<file path="src/rtl/uart_pkg.sv">
// Shared types and constants for the UART blocks.
//   parity_e    : parity mode of a frame (none / even / odd)
//   tx_state_e  : transmitter FSM states
//   IDLE_LEVEL  : level of the serial line between frames
//   parity_bit(): parity bit for a payload given its XOR reduction
package uart_pkg;

  typedef enum logic [1:0] {
    PAR_NONE = 2'd0,
    PAR_EVEN = 2'd1,
    PAR_ODD  = 2'd2
  } parity_e;

  typedef enum logic [2:0] {
    ST_IDLE   = 3'd0,
    ST_START  = 3'd1,
    ST_DATA   = 3'd2,
    ST_PARITY = 3'd3,
    ST_STOP   = 3'd4
  } tx_state_e;

  localparam logic IDLE_LEVEL = 1'b1;

  // xor_all is ^payload: even parity sends it as is, odd parity inverts it.
  function automatic logic parity_bit(input parity_e mode, input logic xor_all);
    return (mode == PAR_ODD) ? ~xor_all : xor_all;
  endfunction

endpackage

</file>
<file path="src/rtl/uart_baud_gen.sv">
// Bit-period timer shared by the UART transmitter and receiver.
//   clk_i    in  clock
//   reset_ni in  asynchronous active-low reset
//   clear_i  in  hold the counter at 0 (no ticks while asserted)
//   div_i    in  clock cycles per bit; 0 behaves as 1
//   tick_o   out high in the last cycle of each bit period
module uart_baud_gen #(
  parameter int unsigned DIV_W = 16
) (
  input  logic             clk_i,
  input  logic             reset_ni,
  input  logic             clear_i,
  input  logic [DIV_W-1:0] div_i,
  output logic             tick_o
);

  localparam logic [DIV_W-1:0] CNT_ONE = DIV_W'(1);

  logic [DIV_W-1:0] count_q;
  logic [DIV_W-1:0] count_max;

  // Terminal count is div_i-1 with an exact compare, so the largest divisor
  // never needs a wrap and div_i of 0 or 1 ticks every cycle.
  assign count_max = (div_i == '0) ? '0 : (div_i - CNT_ONE);
  assign tick_o    = ~clear_i & (count_q == count_max);

  always_ff @(posedge clk_i or negedge reset_ni) begin
    if (!reset_ni) begin
      count_q <= '0;
    end else if (clear_i || tick_o) begin
      count_q <= '0;
    end else begin
      count_q <= count_q + CNT_ONE;
    end
  end

endmodule

</file>
<file path="src/rtl/uart_tx_param.sv">
// Parametrised UART transmitter with a one-deep holding register.
//   clk_i         in  clock
//   reset_ni      in  asynchronous active-low reset
//   data_i        in  payload to send (DATA_BITS wide)
//   data_valid_i  in  data_i valid
//   data_ready_o  out holding register empty; byte taken on valid & ready
//   baud_div_i    in  clock cycles per bit, sampled at each frame start
//   tx_o          out serial line, idle high
//   busy_o        out a frame is being sent
//   frame_done_o  out one-cycle pulse after the last stop bit
//
// state     | meaning
// ST_IDLE   | line idle, waiting for the holding register to fill
// ST_START  | sending the start bit (low)
// ST_DATA   | sending payload bits, LSB first
// ST_PARITY | sending the parity bit (only when PARITY != PAR_NONE)
// ST_STOP   | sending STOP_BITS stop bits (high)
module uart_tx_param
  import uart_pkg::*;
#(
  parameter int unsigned DATA_BITS = 8,
  parameter parity_e     PARITY    = PAR_NONE,
  parameter int unsigned STOP_BITS = 1,
  parameter int unsigned DIV_W     = 16
) (
  input  logic                 clk_i,
  input  logic                 reset_ni,
  input  logic [DATA_BITS-1:0] data_i,
  input  logic                 data_valid_i,
  output logic                 data_ready_o,
  input  logic [DIV_W-1:0]     baud_div_i,
  output logic                 tx_o,
  output logic                 busy_o,
  output logic                 frame_done_o
);

  localparam int unsigned      BIT_W    = $clog2(DATA_BITS);
  localparam logic [BIT_W-1:0] LAST_BIT = BIT_W'(DATA_BITS - 1);
  localparam logic [BIT_W-1:0] BIT_ONE  = BIT_W'(1);
  localparam logic [DIV_W-1:0] DIV_ONE  = DIV_W'(1);

  tx_state_e            state_q;
  logic [DATA_BITS-1:0] hold_q;
  logic [DATA_BITS-1:0] shift_q;
  logic                 hold_full_q;
  logic                 par_q;
  logic                 stop_q;
  logic [BIT_W-1:0]     bit_idx_q;
  logic [DIV_W-1:0]     div_q;

  logic                 tick;
  logic                 accept;
  logic                 last_stop;
  logic                 start_frame;
  logic [DIV_W-1:0]     div_eff;

  assign data_ready_o = ~hold_full_q;
  assign accept       = data_valid_i & ~hold_full_q;
  assign div_eff      = (baud_div_i == '0) ? DIV_ONE : baud_div_i;
  assign last_stop    = (STOP_BITS == 1) | stop_q;

  // A held byte starts a frame from IDLE, or straight out of the final stop
  // tick so consecutive frames have no idle gap.
  assign start_frame = hold_full_q &
                       ((state_q == ST_IDLE) |
                        ((state_q == ST_STOP) & tick & last_stop));

  uart_baud_gen #(
    .DIV_W (DIV_W)
  ) u_baud_gen (
    .clk_i    (clk_i),
    .reset_ni (reset_ni),
    .clear_i  (state_q == ST_IDLE),
    .div_i    (div_q),
    .tick_o   (tick)
  );

  always_ff @(posedge clk_i or negedge reset_ni) begin
    if (!reset_ni) begin
      state_q      <= ST_IDLE;
      hold_q       <= '0;
      hold_full_q  <= 1'b0;
      shift_q      <= '0;
      par_q        <= 1'b0;
      stop_q       <= 1'b0;
      bit_idx_q    <= '0;
      div_q        <= DIV_ONE;
      tx_o         <= IDLE_LEVEL;
      busy_o       <= 1'b0;
      frame_done_o <= 1'b0;
    end else begin
      frame_done_o <= 1'b0;

      if (accept) begin
        hold_q      <= data_i;
        hold_full_q <= 1'b1;
      end

      unique case (state_q)
        ST_IDLE: begin
        end
        ST_START: begin
          if (tick) begin
            state_q <= ST_DATA;
            tx_o    <= shift_q[0];
          end
        end
        ST_DATA: begin
          if (tick) begin
            if (bit_idx_q == LAST_BIT) begin
              if (PARITY != PAR_NONE) begin
                state_q <= ST_PARITY;
                tx_o    <= par_q;
              end else begin
                state_q <= ST_STOP;
                tx_o    <= IDLE_LEVEL;
              end
            end else begin
              bit_idx_q <= bit_idx_q + BIT_ONE;
              shift_q   <= shift_q >> 1;
              tx_o      <= shift_q[1];
            end
          end
        end
        ST_PARITY: begin
          if (tick) begin
            state_q <= ST_STOP;
            tx_o    <= IDLE_LEVEL;
          end
        end
        ST_STOP: begin
          if (tick) begin
            if (last_stop) begin
              frame_done_o <= 1'b1;
              state_q      <= ST_IDLE;
              busy_o       <= 1'b0;
            end else begin
              stop_q <= 1'b1;
            end
          end
        end
        default: begin
          state_q <= ST_IDLE;
          tx_o    <= IDLE_LEVEL;
          busy_o  <= 1'b0;
        end
      endcase

      // Overrides the IDLE return above when the next byte is already held.
      if (start_frame) begin
        state_q     <= ST_START;
        tx_o        <= ~IDLE_LEVEL;
        busy_o      <= 1'b1;
        shift_q     <= hold_q;
        par_q       <= parity_bit(PARITY, ^hold_q);
        hold_full_q <= 1'b0;
        bit_idx_q   <= '0;
        stop_q      <= 1'b0;
        div_q       <= div_eff;
      end
    end
  end

endmodule

</file>
<file path="config.mk">
export PLATFORM = asap7
export DESIGN_NAME = uart_tx_param
export DESIGN_NICKNAME = d
export VERILOG_FILES = /design/src/rtl/uart_pkg.sv /design/src/rtl/uart_baud_gen.sv /design/src/rtl/uart_tx_param.sv
export SDC_FILE = /design/constraint.sdc
export NUM_CORES = 1
export LEC_CHECK = 0
export ABC_CLOCK_PERIOD_IN_PS = 745
export BUFFER_PORTS_ARGS = -buffer_cell BUFx2_ASAP7_75t_R
export CELL_PAD_IN_SITES_DETAIL_PLACEMENT = 1
export CELL_PAD_IN_SITES_GLOBAL_PLACEMENT = 2
export CORE_ASPECT_RATIO = 0.8
export CORE_MARGIN = 1
export CORE_UTILIZATION = 38
export CORNER = WC
export DETAILED_ROUTE_END_ITERATION = 12
export MAX_ROUTING_LAYER = M5
export PLACE_DENSITY_LB_ADDON = 0.1
export SLEW_MARGIN = 20
export SYNTH_ARGS = -nofsm -noshare
export SYNTH_HDL_FRONTEND = slang
export SYNTH_HIERARCHICAL = 1
export SYNTH_MINIMUM_KEEP_SIZE = 0
export SYNTH_SLANG_ARGS = --single-unit
</file>
<file path="constraint.sdc">
# times in ps, capacitances in fF
create_clock -name clk_i -period 745 [get_ports clk_i]
set_input_delay 74.5 -clock clk_i [delete_from_list [all_inputs] [get_ports clk_i]]
set_output_delay 74.5 -clock clk_i [all_outputs]
set_load 2 [all_outputs]
</file>
==> results of run 1 <==
-- synthesized netlist by cell type, drive strengths merged (13+ instances only) --
library cell / n / area, um2
AND4: 16 / 1.78
AO21: 31 / 2.87
BUF: 25 / 2.45
AND3: 15 / 1.44
DFFASRHQN: 58 / 22.0
AND2: 31 / 2.95
OAI21: 16 / 1.87
OR3: 23 / 2.01
INV: 37 / 1.63
NAND2: 20 / 1.75
XNOR2: 13 / 2.08
OA21: 14 / 1.43
OR4: 15 / 1.56
-- layer usage --
| layer | vias up | wire length [um] | part of all wire [%] |
|---|---|---|---|
| M1 | 1644 | - | - |
| M2 | 2394 | 590 | 47 |
| M3 | 132 | 575 | 46 |
| M4 | 19 | 65 | 5.2 |
| M5 | 0 | 25 | 2.0 |
| M6 | 0 | 0 | 0 |
| M7 | - | 0 | 0 |
-- state kept, by name, indices dropped and copies added (netlist names) --
signal / flops
bit_idx_q: 3
busy_o: 1
div_q: 16
frame_done_o: 1
hold_full_q: 1
hold_q: 8
shift_q: 8
state_q: 3
tx_o: 1
u_baud_gen/count_q: 16
-- power groups by stage --
| stage | Combinational [uW] | Sequential, uW | Clock [uW] |
|---|---|---|---|
| finish | 261 | 120 | 52.6 |
| global route | 274 | 122 | 56.6 |
| CTS | 259 | 120 | 53.7 |
| detailed placement | 250 | 122 | 0 |
| global placement | 248 | 121 | 0 |
| floorplan | 217 | 114 | 0 |
-- final timing paths --
kind                                           endpoint  slack (ps)
max in group asynchronous            busy_o$_DFFE_PN0P_         562
worst min-delay path              hold_q[3]$_DFFE_PN0P_          11
worst max-delay path             shift_q[7]$_DFFE_PN0P_          -6
worst min register to register   shift_q[7]$_DFFE_PN0P_          85
min in group asynchronous       hold_full_q$_DFFE_PN0P_          24
worst max register to register   shift_q[7]$_DFFE_PN0P_          -6
-- stage by stage --
stage	total power (uW)	area (um2)	worst slack, ps	TNS, ps
final	434	69.5	-5.83	-35.0
after global routing	453	69.5	-20.5	-386
after CTS	433	69.0	-3.48	-9.66
after detailed placement	372	66.4	-20.6	-370
after global placement	369	66.4	-14.2	-230
after floorplan	332	60.1	-42.9	-341
-- timing repair --
action | in CTS | in global routing
hold endpoints to repair | 0 | 1
setup endpoints to repair | 27 | 30
cloned | 3 | 0
pin swaps | 9 | 7
gates resized for setup | 16 | 3
hold buffers | 0 | 1
setup buffers | 4 | 4
-- final cells by class --
cell class / instances / area [um2]
Multi-Input combinational cell: 276 / 31.4
Clock inverter: 7 / 0.656
Timing Repair Buffer: 97 / 7.99
Sequential cell: 58 / 22.0
Inverter: 37 / 1.65
Clock buffer: 9 / 0.919
Tap cell: 80 / 2.33
Fill cell: 1001 / 78.1
Tie cell: 58 / 2.54
-- kinds of logic (layout without fill, tap and decap cells) --
logic type,Yosys count,after routing
compound gates,93,93
xor+xnor,23,23
buf+inv,62,150
flops,58,58
other cells,2,58
simple gates,160,160
-- cell usage in the layout, fill, tap and decap left out, drive strengths merged, types with 9 or more instances in the layout --
cell,instances
NAND2,20
AO21,31
XNOR2,13
DFFASRHQN,58
TIEHI,58
BUF,106
OAI21,16
XOR2,10
OR4,15
AND4,16
OR5,10
AOI21,9
AND3,15
AND5,9
OA21,14
OR3,23
INV,44
AND2,31
==> results.md, run 1 <==
* Status: complete, but fails checks
* Violated checks: setup timing
* GR Util M2 at approximately a fifth
* Worst Path Max Fanout at 7
* Crit path max-delay cell type: DFFASRHQNx1
* GRT busiest layer: M2
* First-iteration detailed-routing DRC count at 90
* Synth Register Bits at 58
* Bufs and invs on worst path at 4
* Dpl cells at 594
* Clock Tree Root: BUFx4
* Crit. End Element: flip-flop
* Die Y at 13.0 um
* Area growth from synthesis to layout at 21.7%
* Layout cell share with drive strength beyond 1 at approximately 45%
* DRC violations left at 0
* Clock-pin slew on the worst setup and hold paths at around 35 ps
* Comb power frac at 60.2%
* Internal at 266 uW
* Total Die Area at 204 um2
* Net load switching power at 167 uW
* CP dominant cell by count: BUFx6f
* Count of cell types in the netlist at 47
* Die Wd at 15.7 um
* Switching Fraction at just under 40%
* Hold_ws at between 10 and 15 ps
* Vias in the first global route at 4035
* Max_slew headroom at a little under two fifths
* Synthesized-area fraction occupied by adder cells at 0%
* CP Cell Sequence: INVx1, OR4x2, BUFx6f, OR4x2, XNOR2x2, AND5x2, AO221x1, AND4x2, BUFx6f, NOR2x2, OR3x2, BUFx6f, OAI21x1
* Final worst path period need at 751 ps
* Worst setup startpoint: div_q[0]$_DFFE_PN1P_
* GR Util M3 at between 10 and 15%
* Vias/cell at 6.73
* Clock sink count at 58
* Hold path cells at 2
* Largest family of logic cells by synthesized area: simple AND/OR/NAND/NOR gates
* Final Util at 47.1%
* Worst Clk Skew at 6.37 ps
* Largest net degree at the start of global routing at 40
* Max-cap viol count at 0
* Max Slew Vio Count at 0
* Routed WL at 1260 um
* Leakage Power at ~0.77 uW
* WP depth at 13
* Inserted Diodes at 0
* Clk pwr share at 12.1%
* Drt pass-1 iters at 2
* Top Family by Delay on Critical Path: simple AND/OR/NAND/NOR gates
* Power per cell area at between 6000 and 7000 mW/mm2
* Min-delay src: data_i[3]
* CTS Buf Count at 9
* Min-delay worst type: input port to flip-flop
* Syn Inst Count at 398
* Port bufs at 30
* DPL Wire Length at 957 um
* Setup crit start kind: flip-flop
* Simple-Gate Fraction of Synth Area at 28.5%
* Final ANT Viol Nets at 0
* Fraction of registers with async set/reset at 100%
* XOR/XNOR share of the synthesized area at 6.46%
* Gr usage total at 10.4%
* Fin. Hold Viols at 0
* Compound-gate portion of the synthesized area at 19.2%
* Final setup margin at -5.83 ps
* Routing usage on M4 at 2.34%
* CP required at slightly above 800 ps
* Syn avg cell area at 0.143 um2
* CTS tree: done
* Finished Layout Cells at 622
* Fmax at 1330 MHz
* Sequential power share at between 20% and 30%
* Cell Area, Synth at 57.1 um2
* Initial core utilization at 38.7%
* IO Pins at 31
* Total grt overflow at 0
* Routability cong. at slightly above 0.6
* Max clock buf depth at 2
* Slowest stage delay, CP at 91 ps
* Final worst-path cycle share at 101%
* Top_reg_cell synth: DFFASRHQNx1
* WS Path Type: flip-flop to flip-flop
* Worst reg2reg path startpoint: div_q[0]$_DFFE_PN1P_
* Maximum level of the CTS H-tree at 3
* Unrepaired setup endpoints after global routing: yes
* Row count at 40
* Slew @ Worst Pin at 200 ps
* Final setup vio count at 14
* Syn. warnings at 33
* Vias at approximately 4200
* Crit path DAT at 813 ps
* Worst r2r path cells at 13
* WL/cell at 2.02 um
* Peak VDD IR at 1.41 mV
* Core Area at 148 um2
* Clock Latency Late Sink at 93 ps
* Nets at 564
* Sequential fraction of the synthesis area at 38.5%
* First-pass GRT wire length at 2040 um
No activity file was read; power rests on OpenSTA's default activity.
==> run 2, diff against run 1 <==
REMOVE_ABC_BUFFERS = 1   (was default)
==> run 2 against run 1 <==
Net effect:
- the run still ends with setup timing unresolved
- total power grew 4.2%
- worst hold slack lost 9.4 ps
- combinational power grew 5%
- non-clock buffer count grew 15
- global-route usage grew 0.44 points
- sequential share of layout area shrank 0.69 points
- sequential cell count is the same
- die area is the same
- maximum frequency shrank 0.28%
- worst setup slack lost 2.1 ps
- largest cell class unchanged
- largest power group unchanged
- highest routed layer unchanged
==> results.md, run 2 (synthesis gave the netlist of run 1 again) <==
* Status: complete, but fails checks
* Violated checks: setup timing
* CP Cell Sequence: INVx2, OR4x2, BUFx6f, OA31x2, OA21x2, OR4x1, NAND3x1, AND4x1, AND4x2, INVx2, OR5x2, OR3x1, AOI21x1
* Crit path max-delay cell type: OR5x2
* Clk pwr share at around 13%
* Final worst path period need at 753 ps
* Largest registers: div_q x16, u_baud_gen/count_q x16
* Crit. End Element: flip-flop
* Vias in the first global route at just over 4000
* Filler cell count at 981
* Slowest stage delay, CP at 103 ps
* Max clock buf depth at 2
* Layout cell share with drive strength beyond 1 at 46.5%
* DR top layer: M5
* M3 wire length at 590 um
* Most used cells in the layout excluding fill and tap cells: BUFx2 (88), DFFASRHQNx1 (58), TIEHIx1 (58), INVx1 (32), AND2x2 (27)
* DRC violations left at 0
* Clock sink count at 58
* Clock Tree Root: BUFx4
* Worst Clk Skew at 5.75 ps
* Max-cap viol count at 0
* Maximum level of the CTS H-tree at 3
* Slew @ Worst Pin at about 210 ps
* Final ANT Viol Nets at 0
* Top Family by Delay on Critical Path: simple AND/OR/NAND/NOR gates
* IO Pins at 31
* Total Die Area at a little over 200 um2
* Unrepaired setup endpoints after global routing: yes
* M2 Routed Length at between 600 and 700 um
* Internal at 278 uW
* First-pass GRT wire length at 2120 um
* Routability cong. at 0.642
* Inserted Diodes at 0
* Power per cell area at roughly 6400 mW/mm2
* Max Slew Vio Count at 0
* WL/cell at 2.16 um
* Vias at 4498
* Nets at around 580
* Gr usage total at between 10 and 15%
* DPL Wire Length at 1010 um
* Fin. Hold Viols at 0
* Setup crit start kind: flip-flop
* Clock Latency Late Sink at 93 ps
* M4 routed WL at 93 um
* Leakage Power at approximately 0.81 uW
* Area growth from synthesis to layout at 24.4%
* Final setup vio count at 3
* Port bufs at 30
* Peak VDD IR at 1.67 mV
* Largest net degree at the start of global routing at 41
* Routed WL at approximately 1400 um
* Min-delay worst type: input port to asynchronous set/reset pin
* CTS tree: done
* Most common cell after layout, fill and taps aside: BUFx2
* Finished Layout Cells at 639
* CP dominant cell by count: INVx2
* Total grt overflow at 0
* Final worst-path cycle share at 101%
* Vias/cell at ~7.0
* Drt pass-1 iters at 6
* Initial core utilization at 38.7%
* Max_slew headroom at 33.5%
* WS Path Type: flip-flop to flip-flop
* Area of the multi-input gates at 31.3 um2
* Row count at 40
* Core Area at 148 um2
* Net load switching power at 174 uW
* Comb power frac at around 60%
* Register area at 22.0 um2
* Bufs and invs on worst path at 3
* Crit path DAT at 815 ps
* Switching Fraction at 38.4%
* Final Util at 48.1%
* Finished Cell Area at 71.0 um2
* Die Y at 13.0 um
* CTS Buf Count at 9
* Fmax at ~1300 MHz
* Worst Path Max Fanout at 5
* Sequential power share at 26.4%
* Area post-placement at 67.0 um2
* First-iteration detailed-routing DRC count at 99
* Dpl cells at 605
* Die Wd at 15.7 um
* Final setup margin at -7.95 ps
* CP required at roughly 810 ps
* Clock-pin slew on the worst setup and hold paths at roughly 34 ps
## run 2: cell count changes in the layout (fill, tap and decap cells not counted), moves of 4 or more
cell	previous run	this run
BUFx6f	11	15
BUFx2	78	88
INVx1	36	32
INVx2	0	5
## run 2: layout make-up
type                       count  area share, %
timing repair buffer         112           13.2
tap                           80           3.29
tie                           58           3.57
multi-input combinational    278           44.1
sequential                    58           31.0
clock buffer                  10           1.58
inverter                      37           2.38
clock inverter                 6          0.842
## run 2: power groups by stage
stage | Combinational (uW) | Sequential (uW) | Clock [uW]
finish | 275 | 119 | 57.5
floorplan | 191 | 120 | 0
global placement | 257 | 120 | 0
CTS | 265 | 119 | 59.0
global route | 288 | 121 | 61.3
detailed placement | 258 | 121 | 0
## run 2: per-layer routing
metal  vias to the layer above  track usage [%]
M7                           -                -
M3                         200             14.3
M6                           0                -
M5                           0             1.84
M4                          25             2.05
M2                        2589             22.6
M1                        1684                -
## run 2: worst paths after layout
path,startpoint,endpoint,slack (ps),cells after the start
setup / recovery,div_q[0]$_DFFE_PN1P_,bit_idx_q[2]$_DFFE_PN0P_,-8,13
hold / removal,reset_ni,busy_o$_DFFE_PN0P_,1,1
setup reg to reg,div_q[0]$_DFFE_PN1P_,bit_idx_q[2]$_DFFE_PN0P_,-8,13
hold reg to reg,hold_q[7]$_DFFE_PN0P_,shift_q[7]$_DFFE_PN0P_,87,1
max in group asynchronous,reset_ni,div_q[9]$_DFFE_PN0P_,581,2
min in group clk_i,data_i[2],hold_q[2]$_DFFE_PN0P_,11,2
## run 2: stage by stage
step | total power, uW | setup TNS (ps) | hold slack [ps] | setup slack [ps]
after CTS | 443 | -7.95 | 6.44 | -7.95
after floorplan | 311 | -3884 | 31.7 | -165
final | 452 | -11.7 | 1.19 | -7.95
after global placement | 377 | -532 | 84.6 | -28.4
after detailed placement | 379 | -749 | 87.4 | -36.0
after global routing | 471 | -375 | 2.65 | -25.9
## run 2: timing repair
action	in CTS	in global routing
setup buffers	4	10
gates cloned	2	2
hold buffers	0	0
gates resized for setup	15	15
pin swaps	10	13
setup endpoints to repair	27	27
